File: config.mk
export PLATFORM = ihp-sg13g2
export DESIGN_NAME = mem_arbiter
export DESIGN_NICKNAME = d
export VERILOG_FILES = /design/src/rtl/mem_arbiter.sv
export SDC_FILE = /design/constraint.sdc
export NUM_CORES = 1
export LEC_CHECK = 0
export CAP_MARGIN = 30
export CORE_MARGIN = 20
export CORE_UTILIZATION = 60
export DETAILED_ROUTE_END_ITERATION = 8
export DONT_BUFFER_PORTS = 1
export GPL_TIMING_DRIVEN = 0
export MAX_ROUTING_LAYER = Metal4
export PLACE_DENSITY = 0.79
export SETUP_SLACK_MARGIN = 0.02
export SYNTH_ARGS = -nofsm -noshare
export SYNTH_HDL_FRONTEND = slang
export SYNTH_SLANG_ARGS = --single-unit
export TNS_END_PERCENT = 10
File: constraint.sdc
create_clock -name clk -period 2.7 [get_ports clk]
set_clock_uncertainty 0.15 [all_clocks]
set_input_delay 0.135 -clock clk [delete_from_list [all_inputs] [get_ports clk]]
set_output_delay 0.135 -clock clk [all_outputs]
set_load 0.05 [all_outputs]
File: src/rtl/mem_arbiter.sv
// Three-port round-robin arbiter in front of a single synchronous memory.
// Each access takes IDLE -> ACCESS -> RESP; the winner's request is latched at grant.
//
// state  | meaning
// IDLE   | waiting for a request; picks the next winner round-robin
// ACCESS | memory driven with the latched address/data/write flag
// RESP   | registered read data available; ack pulses to the granted port
module mem_arbiter #(
  parameter int ADDR_WIDTH = 6,
  parameter int DATA_WIDTH = 16
) (
  input  logic                    clk,
  input  logic                    rst_n,
  input  logic [2:0]              req,
  input  logic [2:0]              we,
  input  logic [3*ADDR_WIDTH-1:0] addr,
  input  logic [3*DATA_WIDTH-1:0] wdata,
  output logic [2:0]              ack,
  output logic [DATA_WIDTH-1:0]   rd_data,
  output logic [1:0]              grant,
  output logic                    busy,
  output logic                    mem_we,
  output logic [ADDR_WIDTH-1:0]   mem_addr,
  output logic [DATA_WIDTH-1:0]   mem_data,
  input  logic [DATA_WIDTH-1:0]   mem_out
);

  typedef enum logic [1:0] {IDLE, ACCESS, RESP} state_t;

  state_t                  state, state_nxt;
  logic [1:0]              last;
  logic [1:0]              grant_q;
  logic                    we_q;
  logic [ADDR_WIDTH-1:0]   addr_q;
  logic [DATA_WIDTH-1:0]   wdata_q;
  logic [1:0]              winner;
  logic                    take;
  logic [ADDR_WIDTH-1:0]   addr_a  [3];
  logic [DATA_WIDTH-1:0]   wdata_a [3];

  for (genvar i = 0; i < 3; i++) begin : g_unpack
    assign addr_a[i]  = addr[i*ADDR_WIDTH +: ADDR_WIDTH];
    assign wdata_a[i] = wdata[i*DATA_WIDTH +: DATA_WIDTH];
  end

  // Search order starts one past the last winner; idle ports are skipped for free.
  function automatic logic [1:0] rr_pick(input logic [2:0] r, input logic [1:0] l);
    logic [1:0] c0, c1, c2;
    case (l)
      2'd0:    begin c0 = 2'd1; c1 = 2'd2; c2 = 2'd0; end
      2'd1:    begin c0 = 2'd2; c1 = 2'd0; c2 = 2'd1; end
      default: begin c0 = 2'd0; c1 = 2'd1; c2 = 2'd2; end
    endcase
    if (r[c0])      return c0;
    else if (r[c1]) return c1;
    else            return c2;
  endfunction

  always_ff @(posedge clk or negedge rst_n) begin
    if (!rst_n) begin
      state   <= IDLE;
      last    <= 2'd2;
      grant_q <= 2'd0;
      we_q    <= 1'b0;
      addr_q  <= '0;
      wdata_q <= '0;
    end else begin
      state <= state_nxt;
      if (take) begin
        last    <= winner;
        grant_q <= winner;
        we_q    <= we[winner];
        addr_q  <= addr_a[winner];
        wdata_q <= wdata_a[winner];
      end
    end
  end

  always_comb begin
    state_nxt = state;
    take      = 1'b0;
    winner    = rr_pick(req, last);
    ack       = 3'b000;
    mem_we    = 1'b0;
    case (state)
      IDLE: begin
        if (req != 3'b000) begin
          take      = 1'b1;
          state_nxt = ACCESS;
        end
      end
      ACCESS: begin
        mem_we    = we_q;
        state_nxt = RESP;
      end
      RESP: begin
        ack       = 3'b001 << grant_q;
        state_nxt = IDLE;
      end
      default: state_nxt = IDLE;
    endcase
  end

  assign grant    = grant_q;
  assign busy     = (state != IDLE);
  assign mem_addr = addr_q;
  assign mem_data = wdata_q;
  assign rd_data  = mem_out;

endmodule

==> metrics.md, run 1 <==
| Metric | Value |
|---|---|
| Run status | `finished clean` |
| Min-Delay Path Depth | `3` |
| Highest net fanout along the worst path | `8` |
| Pre-Repair DR Iteration Count | `4` |
| Weighted congestion at the end of routability-driven global placement | `a little over 0.8` |
| Sort of element at the start of the critical path | `flop` |
| Core Footprint | `roughly 4500 sq um` |
| Hold_sp | `wdata[11]` |
| Max-cap violations | `0` |
| Xor and xnor fraction of the mapped netlist area | `0%` |
| Dominant combinational cell family by area after synthesis | `simple AND/OR/NAND/NOR gates` |
| Startpoint of the worst-slack reg-to-reg timing path | `state[1]` |
| CTS HTree Levels | `2` |
| Multiplexer share of the synthesized area | `between 10 and 15%` |
| Endpoints failing hold | `0` |
| Site Rows | `17` |
| Final period demand of the worst path | `1.99 ns` |
| Placement Setup Slack | `between 1 and 1.5 ns` |
| Final Cycle Share | `73.8%` |
| Post-detailed-route count of antenna-violating nets | `0` |
| Synth Flop Type | `sg13g2_dfrbpq_1` |
| Remaining global-route overflow | `0` |
| Area growth, synth to finish | `21.3%` |
| Post-route DRC violation count | `0` |
| Source-to-sink clock delay at the later pin of the worst-skew pair | `approximately 0.19 ns` |
| Starting utilization of the core area | `~66%` |
| Worst rel slew slack | `between 70 and 80%` |
| Final setup violation count | `0` |
| Type of destination of the critical path | `flop` |
| Yosys cell types | `22` |
| Commonest non-fill, non-tap cell in the layout | `sg13g2_nand2_1` |
| Number of hold-repair buffers added at the cts stage | `26` |
| Nets | `314` |
| Capture point of the worst reg-to-reg path | `mem_data[12]` |
| Area fraction in and, or, nand and nor cells after synthesis | `between 15 and 20%` |
| Syn Area/Cell | `17.0 sq um` |
| Boundary Pins | `135` |
| Clock slew at the register clock pins of the worst setup and hold paths | `0.05 ns` |
| Die ar. | `12200 sq um` |
| Number of buffers added by the clock tree synthesis step | `5` |
| IO Port Bufs | `0` |
| Layout Cells excl Fill | `222` |
| Post-synth net total | `265` |
| Global-route wire length before repair | `11.5 mm` |
| Worst Path Arrival | `1.92 ns` |
| Register bit total from synthesis | `28` |
| Global routing usage summed across all routing layers | `12.4%` |
| R2R Setup Slk | `0.71 ns` |
| Maximum achievable frequency | `502 MHz` |
| Fill cell instance count of the final layout | `roughly 180` |
| Cells after Synth | `175` |
| Hpwl dp | `6.39 mm` |
| Post CTS Setup Buffer Count | `0` |
| Commonest cells after routing, fill and taps aside | `sg13g2_nand2_1, sg13g2_buf_1, sg13g2_dfrbpq_1, sg13g2_dlygate4sd3_1, sg13g2_a22oi_1` |
| RSZ-0062 raised after global routing | `no` |
| Total Negative Setup Slacks | `0 ns` |
| Leakage | `0.0885 uW` |
| Post-route cell area | `3600 sq um` |
| Area used by sequential logic in the layout | `1370 sq um` |
| Register area share after synthesis | `46.3%` |
| Critical path data required time | `between 2 and 3 ns` |
| Area of the mapped netlist | `2970 sq um` |
| Number of gates resized after CTS | `0` |
| Maximum count of clock buffers along a single path | `2` |
| Area used by multi-input combinational logic | `~1200 sq um` |
| Total number of tap cells | `0` |
| Final worst setup slack | `0.708 ns` |
| Cell at the root of the clock tree | `sg13g2_buf_4` |
| Pins over their fanout limit | `0` |
| DR WL/cell | `~37 microns` |
| Standard cell area after detailed placement | `3030 sq um` |
| Clock tree from TritonCTS | `built` |
| # diodes | `0` |
| Via count of the first global-routing pass | `between 1k and 1.5k` |
| Complex-gate fraction of the synthesized area | `11.2%` |
| Number of cell instances on the worst register-to-register path | `9` |
| Share of final-layout standard cells stronger than drive strength 1 | `a little under a tenth` |
| Die X | `110 microns` |
| Largest net degree at the start of global routing | `29` |
| Number of placed instances with taps included | `184` |
| Total wire length | `8.25 mm` |
| Yosys synthesis warning count | `1` |
| Total via count after detailed routing | `1455` |
| Num Clock Sinks | `28` |
| Number of design-rule violations left by the first detailed-router iteration | `98` |
| Actual slew at the worst max-slew pin | `approximately 0.69 ns` |
| Class of the most critical hold timing path | `in2reg` |
| Hold Crit Endpoint | `mem_data[11]` |
| Total power density per cell area | `581 nW/um^2` |
| Critical path type | `reg2reg` |
| Minimum hold slack | `~0.009 ns` |
| Drt via density | `6.55` |
| Antenna violations before repair | `0` |
| Peak supply drop | `6.81 mV` |
| DIE HEIGHT | `110 microns` |
| Final-report max-slew violation count | `0` |
flip-flops by register name (all words and copies together), names as in the netlist:
register and cells:
grant 1, last 2, mem_data 16, state 2, we_q 1, mem_addr 6
report_power, final:
| part | internal, uW | switching (uW) |
|---|---|---|
| registers | 851 | 365 |
| logic | 363 | 361 |
| clock network | 68.5 | 80.7 |
| total | 1280 | 807 |
metrics by stage:
| step | util, % | power [uW] |
|---|---|---|
| global placement | 65.9 | 1830 |
| CTS | 78.4 | 2080 |
| detailed placement | 67.3 | 1880 |
| finish | 79.9 | 2090 |
| global route | 79.9 | 2180 |
| floorplan | - | 1720 |
cells in the mapped netlist, drive strengths merged, types with 2 or more instances:
cell | number | area [sq um]
or2 | 2 | 18.1
nand2 | 46 | 334
a21o | 2 | 25.4
buf | 27 | 327
and2 | 2 | 18.1
inv | 5 | 27.2
dfrbpq | 28 | 1370
nor3 | 6 | 61.7
nand2b | 2 | 18.1
a21oi | 3 | 32.7
a22oi | 23 | 250
mux2 | 23 | 425
nor2b | 3 | 27.2
per-layer routing:
metal   GRT usage [%]  share of wire (%)  up-vias  wire (microns)
Metal5              -                  0        -               0
Metal1              -                  -      706               -
Metal3           13.2                 44       69            3650
Metal2           23.8                 51      680            4250
Metal4              0                4.3        0             351
logic make-up after synthesis:
group	after synthesis
compound gates	30
simple gates	62
mux	23
buf+inv	32
flops	28
final cells by class:
class,count,area share [%]
multi-input cells,115,34.5
repair buffers,42,15.5
flip-flops and latches,28,38.1
inverters,5,0.756
plain buffers,27,9.08
clock buffers,5,2.02
how the worst max path moves through the flow:
stage | cells after the start | slack, ns | start | to
after floorplan | 2 | 1.50 | grant[1] | ack[2]
after global placement | 5 | 1.41 | state[1] | mem_addr[0]
final | 9 | 0.71 | state[1] | mem_data[12]
after CTS | 9 | 0.73 | state[1] | mem_data[12]
after global routing | 9 | 0.61 | state[1] | mem_data[12]
after detailed placement | 8 | 1.05 | state[1] | mem_addr[3]
critical path: stages (launching register included):
cell and delay (ns):
sg13g2_dfrbpq_1 0.20, sg13g2_or2_1 0.27, sg13g2_or2_1 0.16, sg13g2_buf_4 0.09, sg13g2_buf_1 0.19, sg13g2_buf_8 0.13
sg13g2_buf_1 0.16, sg13g2_a22oi_1 0.11, sg13g2_nand2_1 0.05, sg13g2_dlygate4sd3_1 0.37
Note: power is estimated with default switching activity, not from simulation.
==> run 2, diff against run 1 <==
- ABC_AREA: default -> 1
- PLACE_DENSITY: 0.79 -> 0.78
- clock period: 2.7 -> 2 ns (I/O delays scaled with it)
==> metrics.md, run 2 <==
| Metric | Value |
|---|---|
| Run status | `finished clean` |
| DR WL/cell | `28.3 microns (-24%)` |
| Cells after Synth | `281 (+61%)` |
| Most numerous cell types in the synthesized netlist | `sg13g2_nand2_1, sg13g2_nand2b_1, sg13g2_inv_1` |
| Register bit total from synthesis | `28 (unchanged)` |
| # diodes | `0 (unchanged)` |
| Total number of tap cells | `0 (unchanged)` |
| IO Port Bufs | `0 (unchanged)` |
| Total wire length | `10.5 mm (+27%)` |
| Endpoints failing hold | `0 (unchanged)` |
| Yosys cell types | `21 (-4.5%)` |
| Metal2 GRT Util | `28.7% (+4.8 points)` |
| Die ar. | `13500 sq um (+11%)` |
| Post-route DRC violation count | `0 (unchanged)` |
| Net switching component of the power | `1360 uW (+69%)` |
| Post-route cell area | `4760 sq um (+32%)` |
| Most frequently used cell type in the post-synthesis netlist | `sg13g2_nand2_1` |
| Total internal power | `2050 uW (+60%)` |
| Commonest cells after routing, fill and taps aside | `sg13g2_dlygate4sd3_1, sg13g2_nand2_1, sg13g2_nand2b_1` |
| Total via count after detailed routing | `2110 (+45%)` |
| Die X | `116 microns (+5.3%)` |
| Cell at the root of the clock tree | `sg13g2_buf_4` |
| Num Clock Sinks | `28 (unchanged)` |
| DIE HEIGHT | `116 microns (+5.3%)` |
| Nets | `463 (+47%)` |
| Largest area contributor in the netlist | `sg13g2_dfrbpq_1` |
| Remaining global-route overflow | `0 (unchanged)` |
| Register area share after synthesis | `39.4% (-6.9 points)` |
| Max FFs per register | `16 (unchanged)` |
| Maximum count of clock buffers along a single path | `2 (unchanged)` |
| Top cell by count, worst path | `sg13g2_nand3_1` |
| Maximum achievable frequency | `530 MHz (+5.6%)` |
| Final Cycle Share | `94.4% (+21 points)` |
| Fill cell instance count of the final layout | `178 (+1.1%)` |
| Type of destination of the critical path | `flop` |
| Metal3 track utilization from global routing | `15.3% (+2.1 points)` |
| Number of design-rule violations left by the first detailed-router iteration | `119 (+21%)` |
| Number of buffers added by the clock tree synthesis step | `5 (unchanged)` |
| Worst rel slew slack | `72.4% (-0.13 points)` |
| Crit-path cells | `inv_1, nand3_1, nand3_1, buf_4, inv_2, buf_4, nand2b_1, nand3_1, dlygate4sd3_1, nand2_1, dlygate4sd3_1` |
| Fraction of power consumed by the clock network | `5.9% (-1.2 points)` |
| Leakage | `0.0909 uW (+2.7%)` |
| Area of the mapped netlist | `3490 sq um (+17%)` |
| Max incr delay on CP | `0.40 ns (+0.03 ns)` |
| Final period demand of the worst path | `1.89 ns (-0.105 ns)` |
| Final Core Density | `87.5% (+7.6 points)` |
| Largest net degree at the start of global routing | `29 (unchanged)` |
| Total power density per cell area | `715 nW/um^2 (+23%)` |
| Core Footprint | `5450 sq um (+21%)` |
| Seq pwr share | `48.6% (-9.6 points)` |
| Synth Flop Type | `sg13g2_dfrbpq_1` |
| Global-route wire length before repair | `15.7 mm (+36%)` |
| Critical path type | `reg2reg` |
| Starting utilization of the core area | `64.0% (-1.9 points)` |
| Area growth, synth to finish | `36.7%` |
| Share of final-layout standard cells stronger than drive strength 1 | `6.20% (-3.3 points)` |
| Switching portion of total power | `39.9% (+1.3 points)` |
| Boundary Pins | `135 (unchanged)` |
| Worst Path Arrival | `1.82 ns (-0.10 ns)` |
| Antenna violations before repair | `0 (unchanged)` |
| Max-cap violations | `0 (unchanged)` |
| CTS HTree Levels | `2 (unchanged)` |
| Standard cell area after detailed placement | `3580 sq um (+18%)` |
| Site Rows | `19 (+2)` |
| Pins over their fanout limit | `0 (unchanged)` |
| Actual slew at the worst max-slew pin | `0.693 ns (+0.00338 ns)` |
| Area share of the largest cell type after synthesis | `39.4% (-6.9 points)` |
| Commonest non-fill, non-tap cell in the layout | `sg13g2_dlygate4sd3_1` |
| Placement Setup Slack | `0.557 ns (-0.496 ns)` |
| Post-detailed-route count of antenna-violating nets | `0 (unchanged)` |
| Post-route total power | `3410 uW (+63%)` |
| Area used by sequential logic in the layout | `1380 sq um (+0.26%)` |
| Post-synth net total | `371 (+40%)` |
| Slowest CP cell | `sg13g2_dlygate4sd3_1` |
| Final setup violation count | `0 (unchanged)` |
| Via count of the first global-routing pass | `2078 (+46%)` |
| Hpwl dp | `7.22 mm (+13%)` |
| Yosys synthesis warning count | `1 (unchanged)` |
| Global routing usage summed across all routing layers | `14.7% (+2.3 points)` |
| Critical path data required time | `1.93 ns (-0.70 ns)` |
| Class of the most critical hold timing path | `in2reg` |
| Total Negative Setup Slacks | `0 ns (unchanged)` |
| Global routing Metal4 resource utilization | `0% (unchanged)` |
| Highest net fanout along the worst path | `7 (-1)` |
| Syn Area/Cell | `12.4 sq um (-27%)` |
| Sort of element at the start of the critical path | `flop` |
| Cell types occupying the most area after synthesis | `sg13g2_dfrbpq_1, sg13g2_nand2b_1, sg13g2_nand2_1` |
| Clock tree from TritonCTS | `built` |
| RSZ-0062 raised after global routing | `no` |
| Weighted congestion at the end of routability-driven global placement | `0.784 (-3.7%)` |
| Final worst setup slack | `0.113 ns (-0.595 ns)` |
| Pre-Repair DR Iteration Count | `4 (unchanged)` |
| GRT busiest layer | `Metal2` |
| Source-to-sink clock delay at the later pin of the worst-skew pair | `0.19 ns (about the same)` |
| Drt via density | `5.69 (-13%)` |
| Final-report max-slew violation count | `0 (unchanged)` |
| Clock slew at the register clock pins of the worst setup and hold paths | `0.05 ns (about the same)` |
| Peak supply drop | `6.75 mV (-0.81%)` |
| Area used by multi-input combinational logic | `1620 sq um (+31%)` |
| Relative contribution of combinational cells to total power | `45.5% (+11 points)` |
==> run 2: cell types whose count changed after synthesis, sizes merged, moves of 5 or more <==
cell	delta
nand2b	+44
inv	+28
nand3	+26
a22oi	-23
mux2	-23
nor2b	+22
nor3	+21
nand2	+9
buf	+5
==> run 2: worst paths after layout <==
| kind | startpoint | to | cells past startpoint | slack (ns) |
|---|---|---|---|---|
| hold / removal | req[2] | state[0] | 5 | 0.15 |
| setup reg to reg | last[0] | mem_data[2] | 11 | 0.11 |
| min in group asynchronous | rst_n | last[0] | 2 | 0.47 |
| max in group asynchronous | rst_n | mem_data[11] | 3 | 0.86 |
| setup / recovery | last[0] | mem_data[2] | 11 | 0.11 |
| hold reg to reg | state[1] | state[1] | 1 | 0.15 |
==> run 2: area by class of cell <==
cell class / count / share of cell area [%]
multi-input combinational: 188 / 34.0
sequential: 28 / 28.9
timing repair buffer: 85 / 25.1
buffer: 32 / 6.59
inverter: 33 / 3.85
clock buffer: 5 / 1.52
==> run 2: per-layer routing <==
layer   vias to the layer above  share of wire, %  wire length [microns]
Metal1                     1055                 -                      -
Metal4                        0               4.1                    430
Metal3                       95                44                   4580
Metal5                        -                 0                      0
Metal2                      960                52                   5470
==> run 2: critical path: cells and delay by family (launching register included) <==
| kind | cells | cell delay [ns] |
|---|---|---|
| buffers and inverters | 6 | 1.08 |
| and+or+nand+nor | 5 | 0.32 |
| DFF | 1 | 0.22 |
==> run 2: through the flow <==
step / instances / hold slack (ns)
2_1_floorplan: 281 / 0.0470
3_3_place_gp: 281 / 0.0589
3_5_place_dp: 294 / 0.0584
4_1_cts: 363 / 0.138
5_1_grt: 371 / 0.160
6_report: 371 / 0.145
==> run 2: cells by family (layout without fill, tap and decap cells) <==
group | after synthesis | after routing | synth area share [%]
buf+inv | 65 | 155 | 14.1
flops | 28 | 28 | 39.4
compound gates | 4 | 4 | 1.15
simple gates | 184 | 184 | 45.4
==> run 2: repair_timing <==
action	in CTS	in global routing
resized for setup	0	3
setup endpoints to repair	0	2
setup buffers	0	4
endpoints found under the hold margin	51	0
hold buffers	64	0
==> run 2: power by group through the flow <==
stage	logic (uW)	clock network, uW	registers (uW)
final	1550	200	1660
after global routing	1690	226	1680
after global placement	1030	0	1660
after CTS	1480	206	1660
after floorplan	868	0	1600
after detailed placement	1130	0	1670
